==> src/rtl/rob_alloc_ctrl.sv <==
// rob_alloc_ctrl - reorder-buffer allocation controller for the decode stage.
//
// Keeps the ROB head/tail pointers and the occupancy count. Decode gets the
// next free tag on robAllocation and a freeze request on fullRob. Commits
// retire the head entry. A flush empties the ROB and then holds allocation
// off for RECOVER cycles while register status is restored.
//
// Parameters:
//   ROB      tag MSB index; tags are ROB+1 bits, depth = 2**(ROB+1)
//   RECOVER  cycles fullRob stays high after a flush (1..7)
//
// Ports:
//   clk            clock
//   globalReset    asynchronous active-high reset
//   robReq         decode dispatches one instruction (honoured only when fullRob=0)
//   validCommit    head entry retires this cycle
//   flush          control-flow recovery, synchronous
//   robAllocation  tag for the instruction in decode (the tail pointer)
//   commitROB      current head tag
//   fullRob        no free entry, or recovering from a flush
//   emptyRob       occupancy is zero
//   robCount       occupancy, 0..DEPTH
//   allocAck       registered, high the cycle after a successful allocation
//
// Optional feature macro: ROB_FULL_BYPASS_EN
//   When defined, a commit from a full ROB frees its slot for a same-cycle
//   allocation, which puts validCommit on the combinational path to fullRob.
//   When undefined, fullRob depends on registered state only.

module rob_alloc_ctrl #(
   parameter int ROB     = 2,
   parameter int RECOVER = 1
) (
   input  logic           clk,
   input  logic           globalReset,
   input  logic           robReq,
   input  logic           validCommit,
   input  logic           flush,
   output logic [ROB:0]   robAllocation,
   output logic [ROB:0]   commitROB,
   output logic           fullRob,
   output logic           emptyRob,
   output logic [ROB+1:0] robCount,
   output logic           allocAck
);

   localparam int               DEPTH       = 2 ** (ROB + 1);
   localparam logic [ROB+1:0]   DEPTH_CNT   = (ROB + 2)'(DEPTH);
   localparam logic [ROB+1:0]   CNT_ONE     = (ROB + 2)'(1);
   localparam logic [ROB:0]     TAG_ONE     = (ROB + 1)'(1);
   localparam logic [2:0]       RECOVER_CNT = 3'(RECOVER);

   typedef enum logic {
      ST_RUN,
      ST_RECOVER
   } state_t;

   state_t         state;
   logic [2:0]     recover_cnt;
   logic [ROB:0]   head;
   logic [ROB:0]   tail;
   logic [ROB+1:0] count;
   logic           is_full;
   logic           do_alloc;
   logic           do_commit;
   logic [ROB:0]   head_inc;

   // Full and empty come from the count so that head == tail is never ambiguous.
   assign is_full  = (count == DEPTH_CNT);
   assign emptyRob = (count == '0);

`ifdef ROB_FULL_BYPASS_EN
   // A retiring head entry on a full ROB makes its slot available this cycle.
   assign fullRob = (is_full & ~(validCommit & ~flush & (state == ST_RUN)))
                  | (state == ST_RECOVER);
`else
   assign fullRob = is_full | (state == ST_RECOVER);
`endif

   assign do_alloc  = robReq & ~fullRob & ~flush;
   assign do_commit = validCommit & ~emptyRob;
   assign head_inc  = head + TAG_ONE;

   assign robAllocation = tail;
   assign commitROB     = head;
   assign robCount      = count;

   // Pointer, count and recovery state machine. A flush wins over allocation:
   // the ROB collapses to the (possibly advanced) head and allocation is held
   // off until the recovery countdown expires.
   always_ff @(posedge clk or posedge globalReset) begin
      if (globalReset) begin
         head        <= '0;
         tail        <= '0;
         count       <= '0;
         state       <= ST_RUN;
         recover_cnt <= '0;
         allocAck    <= 1'b0;
      end else if (flush) begin
         head        <= do_commit ? head_inc : head;
         tail        <= do_commit ? head_inc : head;
         count       <= '0;
         allocAck    <= 1'b0;
         state       <= ST_RECOVER;
         recover_cnt <= RECOVER_CNT;
      end else begin
         allocAck <= do_alloc;
         if (do_alloc) begin
            tail <= tail + TAG_ONE;
         end
         if (do_commit) begin
            head <= head_inc;
         end
         if (do_alloc && !do_commit) begin
            count <= count + CNT_ONE;
         end else if (!do_alloc && do_commit) begin
            count <= count - CNT_ONE;
         end
         if (state == ST_RECOVER) begin
            if (recover_cnt <= 3'd1) begin
               state       <= ST_RUN;
               recover_cnt <= '0;
            end else begin
               recover_cnt <= recover_cnt - 3'd1;
            end
         end
      end
   end

endmodule

==> config.mk <==
export PLATFORM = asap7
export DESIGN_NAME = rob_alloc_ctrl
export DESIGN_NICKNAME = d
export VERILOG_FILES = /design/src/rtl/rob_alloc_ctrl.sv
export SDC_FILE = /design/constraint.sdc
export NUM_CORES = 1
export LEC_CHECK = 0
export BUFFER_PORTS_ARGS = -buffer_cell BUFx2_ASAP7_75t_R
export CORE_UTILIZATION = 30
export CORNER = TC
export CTS_CLUSTER_DIAMETER = 15
export DETAILED_ROUTE_END_ITERATION = 6
export MAX_ROUTING_LAYER = M5
export PLACE_DENSITY_LB_ADDON = 0.12
export RECOVER_POWER = 50
export SLEW_MARGIN = 20
export SYNTH_ARGS = -nofsm -noshare
export SYNTH_HDL_FRONTEND = slang
export SYNTH_SLANG_ARGS = --single-unit
==> constraint.sdc <==
# times in ps, capacitances in fF
create_clock -name clk -period 316 [get_ports clk]
set_clock_uncertainty 5 [all_clocks]
set_input_delay 63.2 -clock clk [delete_from_list [all_inputs] [get_ports clk]]
set_output_delay 63.2 -clock clk [all_outputs]
set_load 1 [all_outputs]
==> impl_metrics.ini, run 1 <==
[outcome]
status = finished, final reports clean

[detailed_routing]
vias = 1045
antenna_left = 0
drt_iter0_drc = 12
remaining_drc_errors = 0
vias_per_cell = 5.50
post_drt_wl_per_cell_um = 1.50
firstDrtPassIters = 2
wl_um = 285

[synthesis]
synthTopCellsByArea = DFFASRHQNx1, XNOR2x2, AO21x1
synth_area_um2 = 13.8
synth.distinct_cells = 25
syn_area_per_cell_um2 = 0.134
syn_inst = 103
ys_ff_latch = 15
synth.top_cell.area_share_pct = 41.1
synth_top_area_cell = DFFASRHQNx1
ys_warn_count = 1
synth-seq-area-share_pct = 41.1

[final_layout]
drive_gt1_share_pct = 33.8
area_growth_pct = 27.8
layout_common_cells = BUFx2, INVx1, DFFASRHQNx1, TIEHIx1, AO21x1
fin_nets = 148
layout_commonest_cell = BUFx2
finish.utilization_pct = 40.4
n_antenna_cell = 0
fill_cells = 225
fin_cells = 190

[critical_path]
critPathRequiredTime_ps = 248
critPathArrivalTime_ps = 238
startpoint_type = flop
timing_worst_setup_path_type = reg2out
crit_chain = NAND2x1 -> OR3x1 -> NAND2x1 -> BUFx2
cp_slowest_cell = DFFASRHQNx1
path_delay_family = simple AND/OR/NAND/NOR gates
cpMostUsedCell = NAND2x1
crit_buf_inv = 1
worstPathMaxFanout = 6
worstSetupEndpointType = primary output
slowest_delay_ps = 81

[place]
dp.cells = 182
routabilityCongestion = 0.518
port_buffers = 17
dp_hpwl_um = 219
dp_slack_ps = 39.7

[grt]
gr-total-overflow = 0
grt_pass1_vias = 946
grt.total_usage_pct = 6.08
grt_pass1_wl_um = 446
grt_start_max_net_pins = 16

[sta]
slew_headroom_pct = 59.9
hold_viol = 0
timing.final.max_slew_violations = 0
rsz0062_at_grt = no
setup_violations = 0
worst-slew-pin-transition_ps = 128
worst_slack_ps = 9.42
post-route-period-util_pct = 97.0
fmax_ghz = 3.26
fin_crit_ps = 307
tns_ps = 0

[pwr]
swShare_pct = 39.5
power_switching_mw = 0.134
vdd_drop_max_mv = 3.10
p_per_area_nw_per_um2 = 19300
clock_power_share_pct = 12.7
internal_power_mw = 0.206
p_leak_nw = 11.7
total_power_mw = 0.340
combPwrFrac_pct = 58.6
power_frac_seq_pct = 28.7

[die]
core_um2 = 43.7
die_w_um = 8.79
dieArea_um2 = 77.2
rows = 24
die_h_um = 8.79
initial_utilization_pct = 31.6
num_io_pins = 18

[worst_hold_path]
hold_path_class = in2async

[clock_network]
root_buffer = BUFx2
cts_made_buffers = 3
clk_latency_ps = 46
post-cts-setup-buffers = 0
cts_resized = 0
clock_path_buffers = 2
ctsHoldBuffers = 0
cts.htree.levels = 1
cts.sinks = 15
cts_tree = built
clkTransAtPathRegs_ps = 32

[run]
maxCapViolations = 0
-- layer usage --
layer	wire length (µm)	track usage (%)	vias up
M7	0	-	-
M6	0	-	0
M5	13	2.13	0
M4	16	1.61	15
M3	137	9.11	49
M2	118	9.95	571
M1	-	-	410
-- metrics by stage --
step | hold slack, ps | cell area [µm²]
after floorplan | 61.4 | 14.4
after global placement | 66.1 | 16.9
after detailed placement | 66.4 | 16.9
after CTS | 40.1 | 17.3
after global routing | 40.3 | 17.7
final | 36.8 | 17.7
-- cells in the mapped netlist --
cell type	n
AOI22x1	1
OR4x1	5
NOR2x1	3
BUFx6f	3
NOR3x1	1
AO21x1	9
OR3x1	7
AOI21x1	4
AND3x1	4
AND5x1	1
INVx1	17
OA211x2	1
BUFx2	1
XNOR2x2	5
INVx2	1
AO31x2	1
OAI21x1	1
NAND2x1	6
AND4x1	4
OA21x2	5
AND2x2	5
DFFASRHQNx1	15
TIEHIx1	1
AO32x1	1
AO21x2	1
-- area by class of cell --
type	count	area [µm²]	area share, %
clock buffers	4	0.423	2.39
inverters	18	0.802	4.54
multi-input cells	65	6.78	38.4
flip-flops and latches	15	5.69	32.2
well taps	48	1.40	7.92
tie cells	15	0.656	3.71
repair buffers	25	1.92	10.9
-- power by group through the flow --
stage | combinational [mW] | sequential, mW | clock [mW]
after floorplan | 0.169 | 0.0943 | 0
after global placement | 0.188 | 0.100 | 0
after detailed placement | 0.188 | 0.101 | 0
after CTS | 0.189 | 0.0989 | 0.0435
after global routing | 0.209 | 0.0991 | 0.0454
final | 0.199 | 0.0975 | 0.0434
-- registers in the layout, summed over array words and instances, names as in the netlist --
register	cells
robCount	4
allocAck	1
recover_cnt	3
state	1
commitROB	3
robAllocation	3
-- worst paths after layout --
path,startpoint,endpoint,slack (ps),cells past startpoint
worst max-delay path,robCount[1],fullRob,9,4
worst min-delay path,globalReset,recover_cnt[1],37,2
worst max register to register,robCount[2],robCount[3],24,6
worst min register to register,recover_cnt[2],recover_cnt[2],65,2
max in group asynchronous,globalReset,allocAck,241,2
min in group clk,flush,recover_cnt[2],40,3
-- cell families (layout without fill, tap and decap cells) --
family,after synthesis,count (layout),share of synthesized area (%)
AOI/OAI and AO/OA,24,24,18.8
DFF,15,15,41.1
xor gates and xnor gates,5,5,5.80
and+or+nand+nor,36,36,24.5
other,1,15,0.316
buffers and inverters,22,47,9.49
Power figures use the tool's default switching activity.
==> run 2, diff against run 1 <==
- CORE_MARGIN: default -> 0.75
==> impl_metrics.ini, run 2 (synthesized netlist as in run 1, its figures left out) <==
[place]
port_buffers = 17
dp_hpwl_um = 217
routabilityCongestion = 0.563
dp_slack_ps = 41.9

[pwr]
vdd_drop_max_mv = 3.84
p_leak_nw = 11.9
total_power_mw = 0.334
p_per_area_nw_per_um2 = 18900

[die]
initial_utilization_pct = 31.6
num_io_pins = 18
die_w_um = 8.29
dieArea_um2 = 68.7
rows = 24
die_h_um = 8.29
core_um2 = 43.7

[run]
maxCapViolations = 0

[sta]
hold_viol = 0
fmax_ghz = 3.29
worst_slack_ps = 11.7
setup_violations = 0
rsz0062_at_grt = no
post-route-period-util_pct = 96.3
tns_ps = 0
worst-slew-pin-transition_ps = 126
slew_headroom_pct = 60.7
timing.final.max_slew_violations = 0
timing.hold.ws_ps = 35.1
fin_crit_ps = 304

[critical_path]
path_delay_family = simple AND/OR/NAND/NOR gates
r2r_slack_ps = 29
cp.depth = 4
worstSetupEndpointType = primary output
r2r-start = robCount[0]
startpoint_type = flop
cp_slowest_cell = DFFASRHQNx1
timing.rr.end = robCount[3]
timing_worst_setup_path_type = reg2out
worstPathMaxFanout = 5
crit_path_start = robCount[2]
critPathRequiredTime_ps = 248
crit_chain = NAND2x1 -> OR3x1 -> NAND2x1 -> BUFx2
crit_end = fullRob
ff2ff_path_depth = 6
critPathArrivalTime_ps = 236
cpMostUsedCell = NAND2x1
slowest_delay_ps = 78
crit_buf_inv = 1

[clock_network]
clk_latency_ps = 46
cts.sinks = 15
root_buffer = BUFx2
cts_tree = built
clkTransAtPathRegs_ps = 34
cts.htree.levels = 1
cts_made_buffers = 3
clock_path_buffers = 2

[final_layout]
layout_commonest_cell = BUFx2
drive_gt1_share_pct = 34.7
largest_reg_flops = 4
area_growth_pct = 28.3
fill_cells = 223
layout_common_cells = BUFx2, INVx1, DFFASRHQNx1, TIEHIx1
n_antenna_cell = 0
fin_nets = 150
finish.utilization_pct = 40.5

[detailed_routing]
wl_um = 279
remaining_drc_errors = 0
firstDrtPassIters = 2
vias = 1058
post_drt_wl_per_cell_um = 1.45
vias_per_cell = 5.51
drt_iter0_drc = 28
antenna_left = 0

[grt]
grt_start_max_net_pins = 16
grt.total_usage_pct = 7.15
grt_pass1_vias = 1015
gr-total-overflow = 0
grt_pass1_wl_um = 460

[worst_hold_path]
hold_path_class = in2async

[outcome]
status = finished, final reports clean
run 2: changes by cell type in the layout (fill, tap and decap cells not counted):
cell and delta:
BUFx10 -1, BUFx3 +2, INVx4 +1
run 2: what timing repair did:
item                                    CTS  global route
gates resized for setup                   0             0
setup buffers                             0             6
hold buffers                              0             0
endpoints found under the setup margin    0             1
run 2: power by group:
part           switching (mW)  internal (mW)  leakage, nW  total, mW
clock                  0.0214         0.0114        0.307     0.0328
combinational          0.0956          0.110         9.09      0.206
sequential             0.0190         0.0770         2.47     0.0960
total                   0.136          0.198         11.9      0.334
run 2: worst reg2reg max path, stage by stage (launching register included):
cell         delay [ps]
DFFASRHQNx1          78
BUFx3                28
AND4x1               46
NOR2x1               28
OR3x1                44
AOI22x1              17
AO32x1               28
run 2: cell type report:
type / count / area, µm² / share of cell area [%]
flip-flops and latches: 15 / 5.69 / 32.1
well taps: 48 / 1.40 / 7.89
multi-input cells: 65 / 6.78 / 38.2
tie cells: 15 / 0.656 / 3.70
inverters: 18 / 0.802 / 4.52
clock buffers: 3 / 0.219 / 1.23
repair buffers: 27 / 2.10 / 11.8
clock inverters: 1 / 0.0875 / 0.493
run 2: worst min path at each step:
stage                      to  slack [ps]  cells after the start
6_report       recover_cnt[2]          35                      2
5_1_grt        recover_cnt[2]          39                      3
4_1_cts        recover_cnt[2]          37                      2
3_5_place_dp   recover_cnt[2]          66                      2
3_3_place_gp   recover_cnt[2]          66                      2
2_1_floorplan  recover_cnt[2]          61                      2
run 2: per-layer routing:
layer	vias to the layer above	routed length (µm)	GRT usage, %
M1	414	-	-
M2	577	111	12.0
M3	50	136	10.5
M4	17	16	1.83
M5	0	14	2.57
M6	0	0	-
M7	-	0	-
run 2: through the flow:
| step | area, µm² | instances |
|---|---|---|
| 2_1_floorplan | 14.4 | 117 |
| 3_3_place_gp | 16.9 | 182 |
| 3_5_place_dp | 16.9 | 182 |
| 4_1_cts | 17.2 | 186 |
| 5_1_grt | 17.7 | 192 |
| 6_report | 17.7 | 192 |
==> run 3, diff against run 2 <==
- MAX_ROUTING_LAYER: M5 -> default
- REMOVE_ABC_BUFFERS: default -> 1
==> impl_metrics.ini, run 3 (synthesized netlist as in run 1, its figures left out) <==
[detailed_routing]
wl_um = 276
routedLengthm2_um = 109
route.m3.wl_um = 135
drt_iter0_drc = 42
antenna_left = 0
firstDrtPassIters = 2
remaining_drc_errors = 0
post_drt_wl_per_cell_um = 1.47
vias = 999
wl_m4_um = 18
vias_per_cell = 5.31

[critical_path]
critPathArrivalTime_ps = 237
crit_buf_inv = 1
ff2ff_path_depth = 6
worstSetupEndpointType = primary output
cp_slowest_cell = DFFASRHQNx1
timing_worst_setup_path_type = reg2out
slowest_delay_ps = 79
cp.depth = 4
startpoint_type = flop
critPathRequiredTime_ps = 248
path_delay_family = simple AND/OR/NAND/NOR gates
cpMostUsedCell = NAND2x1
worstPathMaxFanout = 5
crit_chain = NAND2x1 -> OR3x1 -> NAND2x1 -> BUFx2

[final_layout]
fin_nets = 146
fill_cells = 242
layout_commonest_cell = BUFx2
drive_gt1_share_pct = 32.9
area_growth_pct = 25.7
n_antenna_cell = 0
fin_cells = 188
largest_reg_flops = 4
layout_common_cells = BUFx2, INVx1, DFFASRHQNx1, TIEHIx1, AO21x1

[clock_network]
cts.htree.levels = 1
cts_made_buffers = 3
clkTransAtPathRegs_ps = 33
ctsHoldBuffers = 0
clock_path_buffers = 2
root_buffer = BUFx2
clk_latency_ps = 46
cts_tree = built
cts.sinks = 15
cts_resized = 0

[die]
rows = 24
die_h_um = 8.29
core_um2 = 43.7
initial_utilization_pct = 31.6
num_io_pins = 18
die_w_um = 8.29
dieArea_um2 = 68.7

[sta]
post-route-period-util_pct = 96.6
timing.final.max_slew_violations = 0
setup_violations = 0
tns_ps = 0
rsz0062_at_grt = no
fin_crit_ps = 305
slew_headroom_pct = 59.4
fmax_ghz = 3.28
worst_slack_ps = 10.8
worst-slew-pin-transition_ps = 130
timing.hold.ws_ps = 37.2
hold_viol = 0

[place]
routabilityCongestion = 0.496
dp.cells = 181
dp_hpwl_um = 209
dp_slack_ps = 41.5
port_buffers = 17

[grt]
grt.total_usage_pct = 5.52
grt_start_max_net_pins = 16
grt_pass1_vias = 992
gr-total-overflow = 0
grt_pass1_wl_um = 462

[pwr]
vdd_drop_max_mv = 2.78
p_leak_nw = 11.3
total_power_mw = 0.327
p_per_area_nw_per_um2 = 18800

[run]
maxCapViolations = 0

[worst_hold_path]
hold_path_class = in2async

[outcome]
status = finished, final reports clean
==> run 3: cell types whose count changed in the layout (fill, tap and decap cells not counted), sizes merged <==
| cell | change |
|---|---|
| BUF | -4 |
==> run 3: repair_timing <==
action	in CTS	in global routing
endpoints found under the hold margin	0	0
setup buffers	0	3
endpoints found under the setup margin	0	1
==> run 3: layer usage <==
metal  vias up  share of wire (%)  global-route usage, %
M7           -                  0                      0
M2         534                 39                   11.8
M1         406                  -                      -
M5           0                4.7                   2.89
M4          15                6.5                   1.71
M3          44                 49                   10.5
M6           0                  0                      0
==> run 3: area by class of cell <==
class	count	area [µm²]	area share [%]
inverters	18	0.802	4.61
clock buffers	3	0.219	1.26
flip-flops and latches	15	5.69	32.7
well taps	48	1.40	8.05
multi-input cells	65	6.78	39.0
repair buffers	23	1.75	10.1
clock inverters	1	0.0875	0.503
tie cells	15	0.656	3.78
==> run 3: path summary, 6_finish.rpt <==
kind	from	end	slack [ps]
max	robCount[2]	fullRob	11
min	globalReset	recover_cnt[2]	37
max reg2reg	robCount[0]	robCount[3]	35
min reg2reg	recover_cnt[2]	recover_cnt[2]	64
max in group asynchronous	globalReset	robCount[3]	242
min in group clk	flush	recover_cnt[2]	41
==> run 3: power by group <==
part	switching [mW]	internal [mW]
Combinational	0.0961	0.104
Sequential	0.0170	0.0770
Clock	0.0215	0.0114
Total	0.135	0.192
==> run 3: per-stage QoR <==
stage | utilization, % | area, µm²
2_1_floorplan | - | 13.9
3_3_place_gp | 38.5 | 16.8
3_5_place_dp | 38.5 | 16.8
4_1_cts | 39.2 | 17.1
5_1_grt | 39.7 | 17.4
6_report | 39.7 | 17.4
